<file path="config.mk">
export PLATFORM = ihp-sg13g2
export DESIGN_NAME = audio_stream_dsp_flat
export DESIGN_NICKNAME = d
export VERILOG_FILES = /design/src/rtl/audio_stream_dsp_pkg.sv /design/src/rtl/audio_stream_dsp_if.sv /design/src/rtl/audio_stream_dsp_gain_sat.sv /design/src/rtl/audio_stream_dsp.sv /design/src/flat_wrapper.sv
export SDC_FILE = /design/constraint.sdc
export NUM_CORES = 1
export LEC_CHECK = 0
export CAP_MARGIN = 20
export CORE_UTILIZATION = 45
export CTS_CLUSTER_DIAMETER = 40
export DETAILED_ROUTE_END_ITERATION = 16
export DONT_BUFFER_PORTS = 1
export GPL_TIMING_DRIVEN = 0
export HOLD_SLACK_MARGIN = 0.12
export PLACE_DENSITY = 0.67
export SLEW_MARGIN = 5
export SYNTH_ARGS = -nofsm -noshare
export SYNTH_HDL_FRONTEND = slang
export SYNTH_SLANG_ARGS = --single-unit
</file>
<file path="constraint.sdc">
create_clock -name clk -period 12 [get_ports clk]
set_clock_uncertainty 0.15 [all_clocks]
set_input_delay 0 -clock clk [delete_from_list [all_inputs] [get_ports clk]]
set_output_delay 0 -clock clk [all_outputs]
set_load 0.05 [all_outputs]
</file>
<file path="src/rtl/audio_stream_dsp_pkg.sv">
// Shared types and helpers for the audio stream DSP stage:
// mode and FSM enums plus signed saturation limits.
package audio_dsp_pkg;

    typedef enum logic [1:0] {
        MODE_PASS  = 2'd0,
        MODE_GAIN  = 2'd1,
        MODE_VOCAL = 2'd2,
        MODE_MUTE  = 2'd3
    } mode_t;

    typedef enum logic [1:0] {
        ACCEPT = 2'd0,
        HOLD_L = 2'd1,
        EMIT_R = 2'd2
    } state_t;

    localparam int LIMIT_W = 64;

    // Largest / smallest value representable in a w-bit two's complement word.
    function automatic logic signed [LIMIT_W-1:0] sat_max(input int w);
        logic signed [LIMIT_W-1:0] one;
        one = 64'sd1;
        return (one <<< (w - 1)) - 64'sd1;
    endfunction

    function automatic logic signed [LIMIT_W-1:0] sat_min(input int w);
        logic signed [LIMIT_W-1:0] one;
        one = 64'sd1;
        return -(one <<< (w - 1));
    endfunction

endpackage

</file>
<file path="src/rtl/audio_stream_dsp_if.sv">
// Stream handshake bundle around the DSP stage: FIFO side (in_*) and codec side (out_*).
// master = the surrounding environment, slave = the DSP stage.
interface audio_stream_dsp_if #(
    parameter int IN_W     = 32,
    parameter int SAMPLE_W = 24,
    parameter int NUM_CH   = 2
);
    localparam int CH_W = $clog2(NUM_CH);

    logic [IN_W-1:0]     in_data;
    logic                in_valid;
    logic                in_sop;
    logic                in_ready;
    logic [SAMPLE_W-1:0] out_data;
    logic [CH_W-1:0]     out_channel;
    logic                out_valid;
    logic                out_ready;

    modport master (
        output in_data, in_valid, in_sop, out_ready,
        input  in_ready, out_data, out_channel, out_valid
    );

    modport slave (
        input  in_data, in_valid, in_sop, out_ready,
        output in_ready, out_data, out_channel, out_valid
    );

endinterface

</file>
<file path="src/rtl/audio_stream_dsp_gain_sat.sv">
// Combinational signed gain: multiply, arithmetic shift by GAIN_FRAC, saturate to SAMPLE_W.
// sat is high whenever the result had to be clamped.
module dsp_gain_sat
    import audio_dsp_pkg::*;
#(
    parameter int SAMPLE_W  = 24,
    parameter int GAIN_W    = 16,
    parameter int GAIN_FRAC = 14
) (
    input  logic signed [SAMPLE_W-1:0] sample,
    input  logic signed [GAIN_W-1:0]   gain,
    output logic        [SAMPLE_W-1:0] result,
    output logic                       sat
);
    localparam int P_W = SAMPLE_W + GAIN_W;
    localparam logic signed [P_W-1:0] MAX_P = P_W'(sat_max(SAMPLE_W));
    localparam logic signed [P_W-1:0] MIN_P = P_W'(sat_min(SAMPLE_W));

    logic signed [P_W-1:0] prod;
    logic signed [P_W-1:0] shifted;

    assign prod = $signed({{GAIN_W{sample[SAMPLE_W-1]}}, sample}) *
                  $signed({{SAMPLE_W{gain[GAIN_W-1]}}, gain});

    // Arithmetic shift floors toward -inf.
    assign shifted = prod >>> GAIN_FRAC;

    always_comb begin
        sat    = 1'b0;
        result = shifted[SAMPLE_W-1:0];
        if (shifted > MAX_P) begin
            sat    = 1'b1;
            result = MAX_P[SAMPLE_W-1:0];
        end else if (shifted < MIN_P) begin
            sat    = 1'b1;
            result = MIN_P[SAMPLE_W-1:0];
        end
    end

endmodule

</file>
<file path="src/rtl/audio_stream_dsp.sv">
// Streaming DSP stage between the sample FIFO and the codec: per-frame passthrough,
// gain with saturation, vocal cancel (L-R) or mute, with a registered output.
module audio_stream_dsp
    import audio_dsp_pkg::*;
#(
    parameter int IN_W      = 32,
    parameter int SAMPLE_W  = 24,
    parameter int NUM_CH    = 2,
    parameter int GAIN_W    = 16,
    parameter int GAIN_FRAC = 14
) (
    input  logic                clk,
    input  logic                reset_n,
    input  logic [1:0]          mode,
    input  logic [GAIN_W-1:0]   gain,
    audio_stream_dsp_if.slave   bus,
    output logic                sat_flag,
    input  logic                sat_clr
);
    localparam int CH_W = $clog2(NUM_CH);

    state_t              state_q, state_nxt;
    mode_t               mode_q, frame_mode;
    logic [CH_W-1:0]     cnt_q, ch;
    logic [SAMPLE_W-1:0] sample, hold_q;
    logic [SAMPLE_W-1:0] out_data_q;
    logic [CH_W-1:0]     out_ch_q;
    logic                out_valid_q, sat_q;
    logic                out_free, in_ready, accept;
    logic                load, load_sat, hold_en;
    logic [SAMPLE_W-1:0] load_data;
    logic [CH_W-1:0]     load_ch;
    logic [SAMPLE_W-1:0] half_diff, gain_in, gain_out;
    logic                diff_unused_lsb;
    logic                gain_sat;

    assign sample = bus.in_data[SAMPLE_W-1:0];

    generate
        if (IN_W > SAMPLE_W) begin : g_upper
            logic unused_upper;
            assign unused_upper = ^bus.in_data[IN_W-1:SAMPLE_W];
        end
    endgenerate

    assign out_free = !out_valid_q || bus.out_ready;
    assign in_ready = (state_q != EMIT_R) && out_free;
    assign accept   = bus.in_valid && in_ready;

    assign ch         = bus.in_sop ? '0 : cnt_q;
    assign frame_mode = (ch == '0) ? mode_t'(mode) : mode_q;

    // (L - R) in SAMPLE_W+1 bits; dropping the LSB is the arithmetic shift by one.
    assign {half_diff, diff_unused_lsb} = {hold_q[SAMPLE_W-1], hold_q} - {sample[SAMPLE_W-1], sample};

    assign gain_in = (state_q == HOLD_L) ? half_diff : sample;

    dsp_gain_sat #(
        .SAMPLE_W  (SAMPLE_W),
        .GAIN_W    (GAIN_W),
        .GAIN_FRAC (GAIN_FRAC)
    ) u_gain (
        .sample (gain_in),
        .gain   (gain),
        .result (gain_out),
        .sat    (gain_sat)
    );

    always_comb begin
        state_nxt = state_q;
        load      = 1'b0;
        load_data = gain_out;
        load_ch   = ch;
        load_sat  = 1'b0;
        hold_en   = 1'b0;
        case (state_q)
            ACCEPT: begin
                if (accept) begin
                    case (frame_mode)
                        MODE_PASS: begin
                            load      = 1'b1;
                            load_data = sample;
                        end
                        MODE_MUTE: begin
                            load      = 1'b1;
                            load_data = '0;
                        end
                        MODE_GAIN: begin
                            load     = 1'b1;
                            load_sat = gain_sat;
                        end
                        MODE_VOCAL: begin
                            if (ch == '0) begin
                                hold_en   = 1'b1;
                                state_nxt = HOLD_L;
                            end else begin
                                load     = 1'b1;
                                load_sat = gain_sat;
                            end
                        end
                        default: ;
                    endcase
                end
            end
            HOLD_L: begin
                if (accept) begin
                    if (ch == '0) begin
                        hold_en = 1'b1;
                    end else begin
                        load      = 1'b1;
                        load_ch   = '0;
                        load_sat  = gain_sat;
                        state_nxt = EMIT_R;
                    end
                end
            end
            EMIT_R: begin
                // The ch0 result is still in out_data_q; re-issue it as ch1.
                if (out_free) begin
                    load      = 1'b1;
                    load_data = out_data_q;
                    load_ch   = CH_W'(1);
                    state_nxt = ACCEPT;
                end
            end
            default: state_nxt = ACCEPT;
        endcase
    end

    always_ff @(posedge clk or negedge reset_n) begin
        if (!reset_n) begin
            state_q <= ACCEPT;
            mode_q  <= MODE_PASS;
            cnt_q   <= '0;
            hold_q  <= '0;
        end else begin
            state_q <= state_nxt;
            if (accept) begin
                cnt_q <= (ch == CH_W'(NUM_CH - 1)) ? '0 : ch + CH_W'(1);
                if (ch == '0)
                    mode_q <= frame_mode;
            end
            if (hold_en)
                hold_q <= sample;
        end
    end

    always_ff @(posedge clk or negedge reset_n) begin
        if (!reset_n) begin
            out_valid_q <= 1'b0;
            out_data_q  <= '0;
            out_ch_q    <= '0;
            sat_q       <= 1'b0;
        end else begin
            if (load) begin
                out_valid_q <= 1'b1;
                out_data_q  <= load_data;
                out_ch_q    <= load_ch;
            end else if (bus.out_ready) begin
                out_valid_q <= 1'b0;
            end
            if (load_sat)
                sat_q <= 1'b1;
            else if (sat_clr)
                sat_q <= 1'b0;
        end
    end

    assign bus.in_ready    = in_ready;
    assign bus.out_data    = out_data_q;
    assign bus.out_channel = out_ch_q;
    assign bus.out_valid   = out_valid_q;
    assign sat_flag        = sat_q;

endmodule

</file>
<file path="src/flat_wrapper.sv">
// flat-port wrapper written by rule: the top's interface ports become plain ports
module audio_stream_dsp_flat import audio_dsp_pkg::*;
#(
    parameter int IN_W      = 32,
    parameter int SAMPLE_W  = 24,
    parameter int NUM_CH    = 2,
    parameter int GAIN_W    = 16,
    parameter int GAIN_FRAC = 14
)
  (clk, reset_n, mode, gain, sat_flag, sat_clr, bus_in_data, bus_in_valid, bus_in_sop, bus_out_ready, bus_in_ready, bus_out_data, bus_out_channel, bus_out_valid);
  audio_stream_dsp_if #(.IN_W(IN_W), .SAMPLE_W(SAMPLE_W), .NUM_CH(NUM_CH)) bus_i ();
  input  logic clk;
  input  logic reset_n;
  input  logic [1:0] mode;
  input  logic [GAIN_W-1:0] gain;
  output logic sat_flag;
  input  logic sat_clr;
  input wire logic [$bits(bus_i.in_data)-1:0] bus_in_data;
  input wire logic [$bits(bus_i.in_valid)-1:0] bus_in_valid;
  input wire logic [$bits(bus_i.in_sop)-1:0] bus_in_sop;
  input wire logic [$bits(bus_i.out_ready)-1:0] bus_out_ready;
  output wire logic [$bits(bus_i.in_ready)-1:0] bus_in_ready;
  output wire logic [$bits(bus_i.out_data)-1:0] bus_out_data;
  output wire logic [$bits(bus_i.out_channel)-1:0] bus_out_channel;
  output wire logic [$bits(bus_i.out_valid)-1:0] bus_out_valid;
  assign bus_i.in_data = bus_in_data;
  assign bus_i.in_valid = bus_in_valid;
  assign bus_i.in_sop = bus_in_sop;
  assign bus_i.out_ready = bus_out_ready;
  assign bus_in_ready = bus_i.in_ready;
  assign bus_out_data = bus_i.out_data;
  assign bus_out_channel = bus_i.out_channel;
  assign bus_out_valid = bus_i.out_valid;
  audio_stream_dsp #(.IN_W(IN_W), .SAMPLE_W(SAMPLE_W), .NUM_CH(NUM_CH), .GAIN_W(GAIN_W), .GAIN_FRAC(GAIN_FRAC)) u_core (.clk(clk), .reset_n(reset_n), .mode(mode), .gain(gain), .bus(bus_i), .sat_flag(sat_flag), .sat_clr(sat_clr));
endmodule
</file>
== Word-level counts from Yosys, hierarchy flattened ==
Index checks and enable logic that the tools add are counted.
Storage, ports and cells
  bits in registers: 56
  input port bits: 56
  output and inout bits: 28
  word-level logic and storage cells: 81
Operators by class
  $add $sub $neg: 2
  $mul: 1
  order comparisons: 2
  equality and inequality tests: 13
  multiplexer cells: 42
  bitwise logic cells: 1
  reduce and logical (&&, ||, !) cells: 12
Operators by type and width (number)
  $mux W24: 5
  $pmux W24 S2: 2
  $mul A24 B16 Y40: 1
  $gt A26 B24 Y1 const B: 1
  $lt A26 B24 Y1 const B: 1
  $sub A24 B24 Y25: 1
  $mux W1: 21
  $mux W2: 7
  $pmux W1 S2: 5
  $ne A2 B1 Y1 const B: 4
  $ne A2 B2 Y1 const B: 4
  $eq A2 B2 Y1 const B: 3
  $pmux W2 S3: 1
  $reduce_and A6 Y1: 1
  $eq A2 B1 Y1 const B: 2
  $logic_not A2 Y1: 2
  $reduce_and A2 Y1: 2
  $reduce_bool A2 Y1: 2
  $pmux W1 S3: 1
  $reduce_or A3 Y1: 1
  $logic_and A1 B1 Y1: 2
  $add A1 B1 Y1 const B: 1
  $logic_not A1 Y1: 1
  $logic_or A1 B1 Y1: 1
  $not A1 Y1: 1

== Longest topological paths before layout ==
Gate-level depths: netlist (run 1).
  depth in word-level cells: 11
  depth in mapped cells: 50
  depth with buffers taken out: 33

== Cells and area by module ==
Synthesis (run 1) repeated with hierarchy kept, for this count alone.
Second synthesis, totals
  cells, all modules: 4160
  area total of the unflattened synthesis: 46544.5 µm²
Modules (own cells, without submodules)
  dsp_gain_sat: times used 1, cells an instance 3589, area each 38858.2 µm², sequential area each 0.0 µm²
  audio_stream_dsp: times used 1, cells an instance 571, area each 7686.3 µm², sequential area each 2743.4 µm²

== Worst setup path before layout (run 1) ==
OpenSTA, ideal clock, no wires.
  kind: reg2reg
  from: register u_core.hold_q[6]
  to: register u_core.out_data_q[16], in the netlist u_core.bus.out_data[16]
  library setup time: 0.127 ns
  arrival: 5.084 ns
  required time: 11.723 ns
  slack: 6.639 ns
  cell stages (with the launch flop): 47
  path buffers: 13
  period minus slack after synthesis: 5.361 ns
  cell sequence: dfrbpq_1 > buf_4 > nand2b_1 > buf_4 > a221oi_1 > a22oi_1 > buf_2 > a21o_2 > buf_8 > and4_1 > buf_8 > a221oi_1 > buf_4 > nand2b_1 > xor2_1 > xnor2_1 > xnor2_1 > xor2_1 > [... 11 more ...] > buf_2 > o21ai_1 > buf_4 > a21o_1 > buf_4 > a22oi_1 > buf_4 > o21ai_1 > a21oi_2 > o21ai_1 > a21oi_2 > o21ai_1 > a22oi_1 > nor4_2 > buf_4 > buf_8 > nor2b_1 > a22oi_1
Between the ends
  cells in the longest elaborated chain, start to end: 9
  elaborated cells on any way between the ends: 11
  classes of those cells: 1 x add/sub; 1 x mul; 2 x order compare; 7 x mux
RTL lines
  start, declared: line audio_stream_dsp.sv:25  | logic [SAMPLE_W-1:0] sample, hold_q;
  start signal, assigned: line audio_stream_dsp.sv:144  | hold_q <= sample;
  $sub A24 B24 Y25 (*): line audio_stream_dsp.sv:54  | assign {half_diff, diff_unused_lsb} = {hold_q[SAMPLE_W-1], hold_q} - {sample[SAMPLE_W-1], sample};
  $mux W24 (*): line audio_stream_dsp.sv:56  | assign gain_in = (state_q == HOLD_L) ? half_diff : sample;
  $mul A24 B16 Y40 (*): line audio_stream_dsp_gain_sat.sv:22  | assign prod = $signed({{GAIN_W{sample[SAMPLE_W-1]}}, sample}) *
  $lt A26 B24 Y1: line audio_stream_dsp_gain_sat.sv:34  | end else if (shifted < MIN_P) begin
  $mux W24: line audio_stream_dsp_gain_sat.sv:34
  $mux W24 (*): line audio_stream_dsp_gain_sat.sv:31  | if (shifted > MAX_P) begin
  $pmux W24 S2: line audio_stream_dsp.sv:79  | case (frame_mode)
  $mux W24: line audio_stream_dsp.sv:78  | if (accept) begin
  $pmux W24 S2 (*): line audio_stream_dsp.sv:76  | case (state_q)
  end signal, assigned: line audio_stream_dsp.sv:157  | out_data_q <= load_data;
  end, declared: line audio_stream_dsp.sv:26  | logic [SAMPLE_W-1:0] out_data_q;
Mark *: on every way between the ends. The rest lies on a longest branch, timed or not. The select of a mux whose other input is x is not followed.
A chain may end at the register's enable or synchronous reset.

== Worst setup path after layout (run 1) ==
  from: register u_core.state_q[1]
  to: register u_core.sat_q, in the netlist u_core.sat_flag
Between the ends
  cells in the longest elaborated chain, start to end: 11
  elaborated cells on any way between the ends: 18
  classes of those cells: 1 x mul; 2 x order compare; 2 x eq/ne; 9 x mux; 4 x reduce/logical
RTL lines
  start, declared: line audio_stream_dsp.sv:22  | state_t state_q, state_nxt;
  start signal, assigned: line audio_stream_dsp.sv:137  | state_q <= state_nxt;
  $eq A2 B1 Y1: line audio_stream_dsp.sv:56, audio_stream_dsp.sv:76
  $mux W24: line audio_stream_dsp.sv:56
  $mul A24 B16 Y40: line audio_stream_dsp_gain_sat.sv:22
  $lt A26 B24 Y1: line audio_stream_dsp_gain_sat.sv:34
  $mux W1: line audio_stream_dsp_gain_sat.sv:34
  $mux W1: line audio_stream_dsp_gain_sat.sv:31
  $mux W1: line audio_stream_dsp.sv:93, audio_stream_dsp.sv:107
  $pmux W1 S2: line audio_stream_dsp.sv:79
  $mux W1: line audio_stream_dsp.sv:78
  $pmux W1 S2 (*): line audio_stream_dsp.sv:76
  $mux W1 / $reduce_bool A2 Y1 (equally long branches)
  end signal, assigned: line audio_stream_dsp.sv:153  | sat_q <= 1'b0;
  end signal, assigned: line audio_stream_dsp.sv:163  | sat_q <= 1'b1;
  end signal, assigned: line audio_stream_dsp.sv:165  | sat_q <= 1'b0;
  end, declared: line audio_stream_dsp.sv:28  | logic out_valid_q, sat_q;
Mark *: on every way between the ends. The rest lies on a longest branch, timed or not.

==> metrics.md, run 1 <==
| Metric | Value |
|---|---|
| Vias per cell | 6.63 |
| Synthesized-area fraction occupied by and/or/nand/nor cells | 34.3% |
| Core area | 104000 um2 |
| Fraction of layout instances using a drive strength above 1 | 5.12% |
| Endpoint of the lowest-slack register-to-register path | u_core.sat_flag |
| Initial core utilization | 45.5% |
| Final hold violation count | 0 |
| Path type of the worst min-delay path | reg2reg |
| Cell area after synthesis | about 47000 um2 |
| Antenna diode count | 0 |
| Count of nets after finishing | roughly 5000 |
| Global Route Usage Sum | 13.4% |
| Hold worst-path end | u_core.cnt_q |
| Post-synthesis cell count | 4562 |
| Slew headroom | between 70% and 80% |
| Dominant cell type by count on the critical path | sg13g2_o21ai_1 |
| Share of the yosys chip area belonging to registers | 5.78% |
| Cell variety after synth | 39 |
| CTS Buf Count | 9 |
| Number of cells traversed by the worst register-to-register path | 50 |
| Most common cell in the synthesized netlist | sg13g2_nand2_1 |
| Combined flip-flop and latch cell area | roughly 2700 um2 |
| Fill cell count | 6765 |
| Max Freq | around 130 MHz |
| Area fraction of the dominant cell type after synthesis | between 15 and 20% |
| DRC Markers | 0 |
| IO Port Bufs | 0 |
| Clock-pin slew on the worst setup and hold paths | 0.02 ns |
| Result of the run | finished clean |
| Die Outline Area | approximately 130000 um2 |
| Post-CTS Setup Inserts | 0 |
| Setup violators final | 0 |
| Largest driver fanout on the critical path | 8 |
| Residual overflow from global routing | 0 |
| Metal2 usage | 29.4% |
| Number of antenna violations at the first check in global routing | 0 |
| Worst Hold Launch | u_core.cnt_q |
| Number of DRC markers in iteration 0 | 2520 |
| Num Clock Sinks | 56 |
| Cell types with the largest area share after synthesis | sg13g2_xnor2_1, sg13g2_o21ai_1, sg13g2_nand2_1 |
| Max-fanout violation count | 0 |
| Metal3 Track Usage GR | 22.3% |
| Dominant combinational cell family by area after synthesis | simple AND/OR/NAND/NOR gates |
| Critical Setup Path Class | reg2reg |
| Ys Warns | 1 |
| Pin count of the biggest net entering global routing | 57 |
| Global-route wire length before repair | 203000 um |
| Routability Congestion | 0.538 |
| Commonest register cell after synthesis | sg13g2_dfrbpq_1 |
| First drt pass iteration count | 6 |
| Ports | 84 |
| Crit path capture type | flop |
| Biggest area consumer among synthesized cells | sg13g2_xnor2_1 |
| Startpoint types | flop |
| Share of the synthesized netlist area taken by xor and xnor gates | 22.7% |
| Global-route track usage on Metal4 | 2.26% |
| Per-cell routed wire length | 28.5 um |
| Syn_area_per_cell | 10.4 um2 |
| Data arrival time of the worst path | 7.89 ns |
| Worst setup slack for register-to-register paths | 4.01 ns |
| Complex-gate fraction of the synthesized area | 23.5% |
| Cell chosen for the clock root | sg13g2_buf_16 |
| H-tree Lvls | 3 |
| Fraction of synthesized area in multiplexers | 1.61% |
| Post-route minimum period | about 8 ns |
| Tap cell count | 0 |
| Footprint of the multi-input gates | 39000 um2 |
| Vertical extent of the die | 360 um |
| Slowest stage cell, crit path | sg13g2_o21ai_1 |
| Data required, critical path | between 10 and 15 ns |
| Site Rows | 85 |
| Aggregate routed wire length | 138000 um |
| Setup repair after global routing missed its margin | false |
| Insertion delay to the later sink of the worst-skew pair | 0.17 ns |
| Buffer levels on the longest clock path | 2 |
| Number of max-capacitance violations reported | 0 |
| Width of the chip | ~360 um |
| Number of cells on the worst hold path | 2 |
| Net count after synthesis | 4618 |
| Vias post-DR | 32000 |
| Remaining number of nets flagged by the antenna check after routing | 0 |
| Post-route fraction of the period consumed by the critical path | 66.5% |
| Number of register bits inferred by synthesis | 56 |
| Top cells by instance count after synthesis | sg13g2_nand2_1, sg13g2_xnor2_1, sg13g2_o21ai_1, sg13g2_nor2_1, sg13g2_a21oi_1 |
| Area growth from synthesis to layout | 5.39% |
| Stage delay of the slowest cell on the critical path | roughly 0.4 ns |
| Slew at the pin closest to its max-slew limit | 0.606 ns |
| Reg-to-reg startpoint | u_core.state_q[1] |
| Placed wire-length estimate | 117000 um |
| Setup_tns | 0 ns |
| Clock tree from TritonCTS | done |
| Max-slew violation count | 0 |
| Via count of the first global-routing pass | 29700 |
| Utilization after layout | 48.0% |
| Busiest layer in global routing | Metal2 |
-- cell usage in the layout, fill, tap and decap left out, types with 56 or more instances in the layout --
cell             instances
sg13g2_dfrbpq_1         56
sg13g2_nor2_1          427
sg13g2_inv_1           141
sg13g2_a221oi_1         72
sg13g2_a21o_1          103
sg13g2_o21ai_1         452
sg13g2_buf_1           554
sg13g2_or2_1            79
sg13g2_xor2_1          213
sg13g2_a22oi_1         116
sg13g2_and2_1          113
sg13g2_nand3_1         188
sg13g2_nand2b_1        154
sg13g2_nor2b_1         125
sg13g2_xnor2_1         530
sg13g2_nor3_1           97
sg13g2_nand2_1         536
sg13g2_buf_2           138
sg13g2_a21oi_1         362
-- sequential cells by signal (all words and copies together) (netlist names) --
name	cells
u_core.bus.out_data	24
u_core.hold_q	24
u_core.mode_q	2
u_core.state_q	2
u_core.bus.out_channel	1
u_core.bus.out_valid	1
u_core.cnt_q	1
u_core.sat_flag	1
-- worst max-delay path: cells and delay by family (launching register included) --
kind            cells  cell delay (ns)
compound gates     22             3.29
flops               1             0.17
xor+xnor            3             0.29
buf+inv            17             2.63
simple gates        8             1.32
-- layout make-up --
class	count	area share [%]
Buffer	550	9.94
Timing Repair Buffer	251	4.29
Inverter	143	1.57
Sequential cell	56	5.48
Clock buffer	9	0.816
Multi-Input combinational cell	3813	77.9
-- metrics by stage --
step / hold WS, ns / cell area, um2 / setup WS [ns] / cells
floorplan: -0.0684 / 47500 / 6.64 / 4562
global placement: -0.0605 / 47500 / 5.36 / 4562
detailed placement: -0.0623 / 49000 / 4.35 / 4767
CTS: 0.153 / 50000 / 4.16 / 4812
global route: 0.181 / 50000 / 3.45 / 4822
finish: 0.165 / 50000 / 4.01 / 4822
-- how the worst max path moves through the flow --
| stage | start | to | cells after the start |
|---|---|---|---|
| 6_report | u_core.state_q[1] | u_core.sat_flag | 50 |
| 5_1_grt | u_core.state_q[1] | u_core.sat_flag | 46 |
| 4_1_cts | u_core.state_q[1] | u_core.sat_flag | 49 |
| 3_5_place_dp | u_core.state_q[1] | u_core.bus.out_data[6] | 51 |
| 3_3_place_gp | u_core.hold_q[1] | u_core.bus.out_data[5] | 39 |
| 2_1_floorplan | u_core.hold_q[6] | u_core.bus.out_data[16] | 46 |
-- per-layer routing --
metal	routed length [um]	share of wire [%]
Metal2	57500	42
Metal4	16100	12
Metal5	1270	0.92
Metal3	62800	46
-- what timing repair did --
action / 4_1_cts / 5_1_grt
endpoints found under the hold margin: 108 / 0
gates resized for setup: 0 / 0
hold buffers: 36 / 0
-- logic make-up (layout without fill, tap and decap cells) --
logic type	after synthesis	in the layout
AND/OR/NAND/NOR	1912	1912
AO/OA/AOI/OAI	1116	1116
XOR/XNOR	743	743
buffers and inverters	693	953
flip-flops	56	56
multiplexers	42	42
Power of run 1 is left out: the tool's default activity adds up to more than one toggle a clock period on the data nets, which glitch-free logic cannot reach.
==> run 2: changes to the inputs <==
- PLACE_DENSITY: 0.67 -> 0.69
- clock period: 12 -> 6.65 ns (I/O delays scaled with it)
==> run 2 against run 1 <==
Against the previous run: global-route usage is essentially flat; sequential share of layout area shrank 0.33 points; setup slack lost 3.7 ns; cell area grew 6.5%; via count grew 3.9%; worst hold slack lost 0.020 ns; die area is the same; first-iteration DRC count grew 19%; critical path type unchanged.
==> metrics.md, run 2 (same netlist as run 1, synthesis figures left out) <==
| Metric | Value |
|---|---|
| Number of antenna violations at the first check in global routing | 0 (unchanged) |
| Dominant cell type by count on the critical path | sg13g2_buf_8 |
| Count of nets after finishing | 5124 (+5.0%) |
| Clock tree from TritonCTS | done |
| Aggregate routed wire length | 141000 um (+2.5%) |
| Clock-pin slew on the worst setup and hold paths | 0.02 ns (about the same) |
| Data arrival time of the worst path | 6.22 ns (-1.67 ns) |
| Setup violators final | 0 (unchanged) |
| Core area | 104000 um2 (unchanged) |
| Die Outline Area | 129000 um2 (unchanged) |
| Initial core utilization | 45.5% (unchanged) |
| Vertical extent of the die | 360 um (unchanged) |
| First drt pass iteration count | 5 (-1) |
| Post-Layout Cell Count | 5066 (+5.1%) |
| Max Freq | 158 MHz (+26%) |
| Standard cell area after detailed placement | 49000 um2 (unchanged) |
| Global Route Usage Sum | 13.4% (+0.023 points) |
| Slew headroom | 75.7% (-0.090 points) |
| Slew at the pin closest to its max-slew limit | 0.608 ns (+0.00225 ns) |
| Post-Layout Inst Area | 53300 um2 (+6.5%) |
| Number of max-capacitance violations reported | 0 (unchanged) |
| Fraction of layout instances using a drive strength above 1 | 9.26% (+4.1 points) |
| Data required, critical path | 6.54 ns (-5.36 ns) |
| Via count of the first global-routing pass | 30400 (+2.4%) |
| H-tree Lvls | 3 (unchanged) |
| Vias post-DR | 33200 (+3.9%) |
| Slowest stage cell, crit path | sg13g2_mux2_1 |
| Result of the run | finished clean |
| Ports | 84 (unchanged) |
| Residual overflow from global routing | 0 (unchanged) |
| Remaining number of nets flagged by the antenna check after routing | 0 (unchanged) |
| Cell chosen for the clock root | sg13g2_buf_16 |
| Most common library cell in the layout ignoring fill and taps | sg13g2_buf_1 |
| Routability Congestion | 0.544 (+1.1%) |
| Area growth from synthesis to layout | 12.3% |
| Global-route wire length before repair | 204000 um (+0.74%) |
| Tap cell count | 0 (unchanged) |
| Site Rows | 85 (unchanged) |
| Pin count of the biggest net entering global routing | 57 (unchanged) |
| DRC Markers | 0 (unchanged) |
| Vias per cell | 6.56 (-1.1%) |
| IO Port Bufs | 0 (unchanged) |
| Post-route fraction of the period consumed by the critical path | 95.3% (+29 points) |
| Critical Setup Path Class | reg2reg |
| CTS Buf Count | 9 (unchanged) |
| Placed wire-length estimate | 116000 um (-1.3%) |
| Antenna diode count | 0 (unchanged) |
| Per-cell routed wire length | 27.8 um (-2.4%) |
| Post-route minimum period | 6.33 ns (-1.65 ns) |
| Crit path capture type | flop |
| Insertion delay to the later sink of the worst-skew pair | 0.18 ns (about the same) |
| Num Clock Sinks | 56 (unchanged) |
| Largest driver fanout on the critical path | 8 (unchanged) |
| Max-slew violation count | 0 (unchanged) |
| Stage delay of the slowest cell on the critical path | 0.20 ns (-0.19 ns) |
| Number of cells after detailed placement | 4767 (unchanged) |
| Buffer levels on the longest clock path | 2 (unchanged) |
| Worst setup slack for register-to-register paths | 0.32 ns (-3.70 ns) |
| Fill cell count | 6599 (-2.5%) |
| Number of DRC markers in iteration 0 | 2992 (+19%) |
| Startpoint types | flop |
| Path type of the worst min-delay path | reg2reg |
| Max-fanout violation count | 0 (unchanged) |
| Final hold violation count | 0 (unchanged) |
| Most frequent cells in the layout | sg13g2_buf_1, sg13g2_xnor2_1, sg13g2_nand2_1 |
| Width of the chip | 360 um (unchanged) |
-- run 2: cell count changes in the layout (fill, tap and decap cells not counted), moves of 11 or more --
cell,delta
sg13g2_a21oi_1,-26
sg13g2_a21oi_2,+26
sg13g2_buf_1,+108
sg13g2_buf_2,+60
sg13g2_buf_4,+36
sg13g2_buf_8,+36
sg13g2_nand2_1,-11
sg13g2_nand2_2,+11
sg13g2_nor2_1,-13
sg13g2_nor2_2,+13
-- run 2: final timing paths --
check,startpoint,to,cells after the start
min in group asynchronous,reset_n,u_core.hold_q[20],3
setup / recovery,u_core.hold_q[6],u_core.bus.out_data[4],52
hold reg to reg,u_core.cnt_q,u_core.cnt_q,2
setup reg to reg,u_core.hold_q[6],u_core.bus.out_data[4],52
hold / removal,u_core.cnt_q,u_core.cnt_q,2
max in group asynchronous,reset_n,u_core.hold_q[7],5
-- run 2: area by class of cell --
class	instances	area [um2]	share of cell area [%]
Buffer	532	5010	9.40
Timing Repair Buffer	513	4940	9.27
Clock buffer	9	408	0.766
Inverter	143	797	1.49
Sequential cell	56	2750	5.15
Multi-Input combinational cell	3813	39400	73.9
-- run 2: timing repair --
| action | 4_1_cts | 5_1_grt |
|---|---|---|
| pin swaps | 74 | 213 |
| endpoints found under the setup margin | 25 | 25 |
| gates resized for setup | 80 | 225 |
| setup buffers | 82 | 178 |
| endpoints found under the hold margin | 109 | 0 |
| hold buffers | 38 | 0 |
-- run 2: layer usage --
metal   vias up  global-route usage [%]  part of all wire [%]  wire (um)
Metal5        -                   0.226                  0.77       1090
Metal4      106                    2.20                    12      16900
Metal3     1876                    22.4                    45      63500
Metal2    15100                    29.5                    42      59600
Metal1    16200                       -                     -          -
-- run 2: worst max-delay path, delay by kind of cell (launching register included) --
family,cells,cell delay [ns]
xor+xnor,5,0.77
buf+inv,19,1.95
mux,1,0.20
simple gates,11,1.02
compound gates,16,1.93
flops,1,0.17
-- run 2: metrics by stage --
stage	worst slack, ns	util (%)	hold slack (ns)	setup TNS [ns]
2_1_floorplan	1.29	-	-0.0684	0
3_3_place_gp	0.0592	45.5	-0.0639	0
3_5_place_dp	-0.967	47.0	-0.0585	-22.02
4_1_cts	0.000612	48.8	0.143	0
5_1_grt	-0.110	51.1	0.153	-1.49
6_report	0.316	51.1	0.145	0
Power of run 2 is left out for the same reason.
==> run 3: changes to the inputs <==
- clock period: 6.65 -> 5.7 ns (I/O delays scaled with it)
==> run 3 against run 2 <==
Against the previous run: the run now ends with negative setup slack unresolved; sequential cell count is the same; fmax increased by 2.0%; worst hold slack improved by 0.0025 ns; final cell count grew 3.0%; non-clock buffer count is 153 higher; setup slack got worse by 0.83 ns; via count grew 2.7%; die area is the same; sequential share of layout area decreased by 0.14 points; critical endpoint is now u_core.bus.out_data[22]; highest routed layer unchanged.
==> metrics.md, run 3 (same netlist as run 1, synthesis figures left out) <==
| Metric | Value |
|---|---|
| Slew headroom | 75.8% (+0.090 points) |
| Most common library cell in the layout ignoring fill and taps | sg13g2_buf_1 |
| Antenna diode count | 0 (unchanged) |
| Post-route fraction of the period consumed by the critical path | 109% (+14 points) |
| Path type of the worst min-delay path | reg2reg |
| Routability Congestion | 0.544 (unchanged) |
| Max-fanout violation count | 0 (unchanged) |
| Largest driver fanout on the critical path | 8 (unchanged) |
| Num Clock Sinks | 56 (unchanged) |
| Setup violators final | 25 (+25) |
| Core area | 104000 um2 (unchanged) |
| Data arrival time of the worst path | 6.10 ns (-0.12 ns) |
| IO Port Bufs | 0 (unchanged) |
| Slowest stage cell, crit path | sg13g2_xor2_1 |
| Number of max-capacitance violations reported | 0 (unchanged) |
| Clock-pin slew on the worst setup and hold paths | 0.03 ns (about the same) |
| Footprint of the multi-input gates | 39500 um2 (+0.37%) |
| Number of DRC markers in iteration 0 | 2916 (-2.5%) |
| First drt pass iteration count | 5 (unchanged) |
| Data required, critical path | 5.59 ns (-0.95 ns) |
| Stage delay of the slowest cell on the critical path | 0.22 ns (+0.02 ns) |
| Worst setup path endpoint | u_core.bus.out_data[22] |
| Worst hold slack | 0.148 ns (+0.00246 ns) |
| Vertical extent of the die | 360 um (unchanged) |
| Setup repair after global routing missed its margin | true |
| H-tree Lvls | 3 (unchanged) |
| Max Freq | 161 MHz (+2.0%) |
| Endpoint of the lowest-slack register-to-register path | u_core.bus.out_data[22] |
| Residual overflow from global routing | 0 (unchanged) |
| Ports | 84 (unchanged) |
| Vias per cell | 6.54 (-0.30%) |
| Count of nets after finishing | 5277 (+3.0%) |
| Area growth from synthesis to layout | 15.9% |
| Combined flip-flop and latch cell area | 2760 um2 (+0.40%) |
| Worst setup slack for register-to-register paths | -0.51 ns (-0.83 ns) |
| Crit path capture type | flop |
| Cell chosen for the clock root | sg13g2_buf_16 |
| PnR worst setup slack | -0.511 ns (-0.826 ns) |
| Most frequent cells in the layout | sg13g2_buf_1, sg13g2_xnor2_1, sg13g2_nand2_1 |
| Site Rows | 85 (unchanged) |
| Buffer levels on the longest clock path | 2 (unchanged) |
| Aggregate routed wire length | 146000 um (+3.2%) |
| Number of antenna violations at the first check in global routing | 0 (unchanged) |
| Post-Layout Inst Area | 55000 um2 (+3.3%) |
| Global-route wire length before repair | 214000 um (+4.9%) |
| Per-cell routed wire length | 27.9 um (+0.21%) |
| Slew at the pin closest to its max-slew limit | 0.606 ns (-0.00225 ns) |
| Fill cell count | 6433 (-2.5%) |
| Reg-to-reg startpoint | u_core.hold_q[2] |
| Pin count of the biggest net entering global routing | 57 (unchanged) |
| Standard cell area after detailed placement | 49000 um2 (unchanged) |
| Final hold violation count | 0 (unchanged) |
| DRC Markers | 0 (unchanged) |
| Startpoint types | flop |
| Initial core utilization | 45.5% (unchanged) |
| CTS Buf Count | 9 (unchanged) |
| Dominant cell type by count on the critical path | sg13g2_buf_1 |
| Clock tree from TritonCTS | done |
| Tap cell count | 0 (unchanged) |
| Utilization after layout | 52.8% (+1.7 points) |
| Width of the chip | 360 um (unchanged) |
| Violated checks | negative setup slack |
| Worst-case setup slack after placement | -1.92 ns (-0.950 ns) |
| Fraction of layout instances using a drive strength above 1 | 9.93% (+0.67 points) |
| Result of the run | finished, violations left |
| Die Outline Area | 129000 um2 (unchanged) |
| Max-slew violation count | 0 (unchanged) |
| Via count of the first global-routing pass | 31500 (+3.7%) |
| Vias post-DR | 34100 (+2.7%) |
| Number of cells traversed by the worst register-to-register path | 53 (+1.9%) |
| Post-route minimum period | 6.21 ns (-0.124 ns) |
| Placed wire-length estimate | 116000 um (unchanged) |
| Critical Setup Path Class | reg2reg |
| Worst setup startpoint | u_core.hold_q[2] |
| Insertion delay to the later sink of the worst-skew pair | 0.17 ns (about the same) |
| Remaining number of nets flagged by the antenna check after routing | 0 (unchanged) |
| Global Route Usage Sum | 14.1% (+0.66 points) |
==> run 3: cell types whose count changed in the layout (fill, tap and decap cells not counted), sizes merged <==
| cell | delta |
|---|---|
| buf | +149 |
| dlygate4sd3 | +4 |
==> run 3: worst min-delay path by stage <==
stage                      start               to  slack (ns)  cells after the start
finish              u_core.cnt_q     u_core.cnt_q        0.15                      2
floorplan                sat_clr  u_core.sat_flag       -0.07                      1
global placement         sat_clr  u_core.sat_flag       -0.06                      1
global route        u_core.cnt_q     u_core.cnt_q        0.15                      2
detailed placement       sat_clr  u_core.sat_flag       -0.06                      1
CTS                 u_core.cnt_q     u_core.cnt_q        0.14                      2
==> run 3: final cells by class <==
| type | instances | area share, % |
|---|---|---|
| sequential | 56 | 5.01 |
| inverter | 143 | 1.44 |
| clock buffer | 9 | 0.742 |
| buffer | 513 | 8.89 |
| multi-input combinational | 3813 | 71.8 |
| timing repair buffer | 685 | 12.1 |
==> run 3: timing repair <==
item | CTS | global route
setup buffers | 360 | 93
setup endpoints to repair | 25 | 25
pin swaps | 289 | 175
gates resized for setup | 333 | 70
hold endpoints to repair | 109 | 0
hold buffers | 42 | 0
==> run 3: critical path, delay by kind of cell (launching register included) <==
kind | cells | cell delay (ns)
AO/OA/AOI/OAI | 14 | 1.37
XOR/XNOR | 7 | 1.04
buffers and inverters | 21 | 2.06
flip-flops | 1 | 0.19
AND/OR/NAND/NOR | 11 | 1.24
==> run 3: per-stage QoR <==
step,cells,TNS (ns)
2_1_floorplan,4562,0
3_3_place_gp,4562,-21.15
3_5_place_dp,4767,-45.77
4_1_cts,5150,-7.54
5_1_grt,5219,-22.59
6_report,5219,-11.70
==> run 3: routing by layer <==
metal / vias to the layer above / track usage [%] / wire, um
Metal5: - / 0.146 / 1310
Metal4: 111 / 2.39 / 18600
Metal3: 2094 / 23.0 / 64300
Metal2: 15500 / 31.6 / 61400
Metal1: 16500 / - / -
Power of run 3 is left out for the same reason.
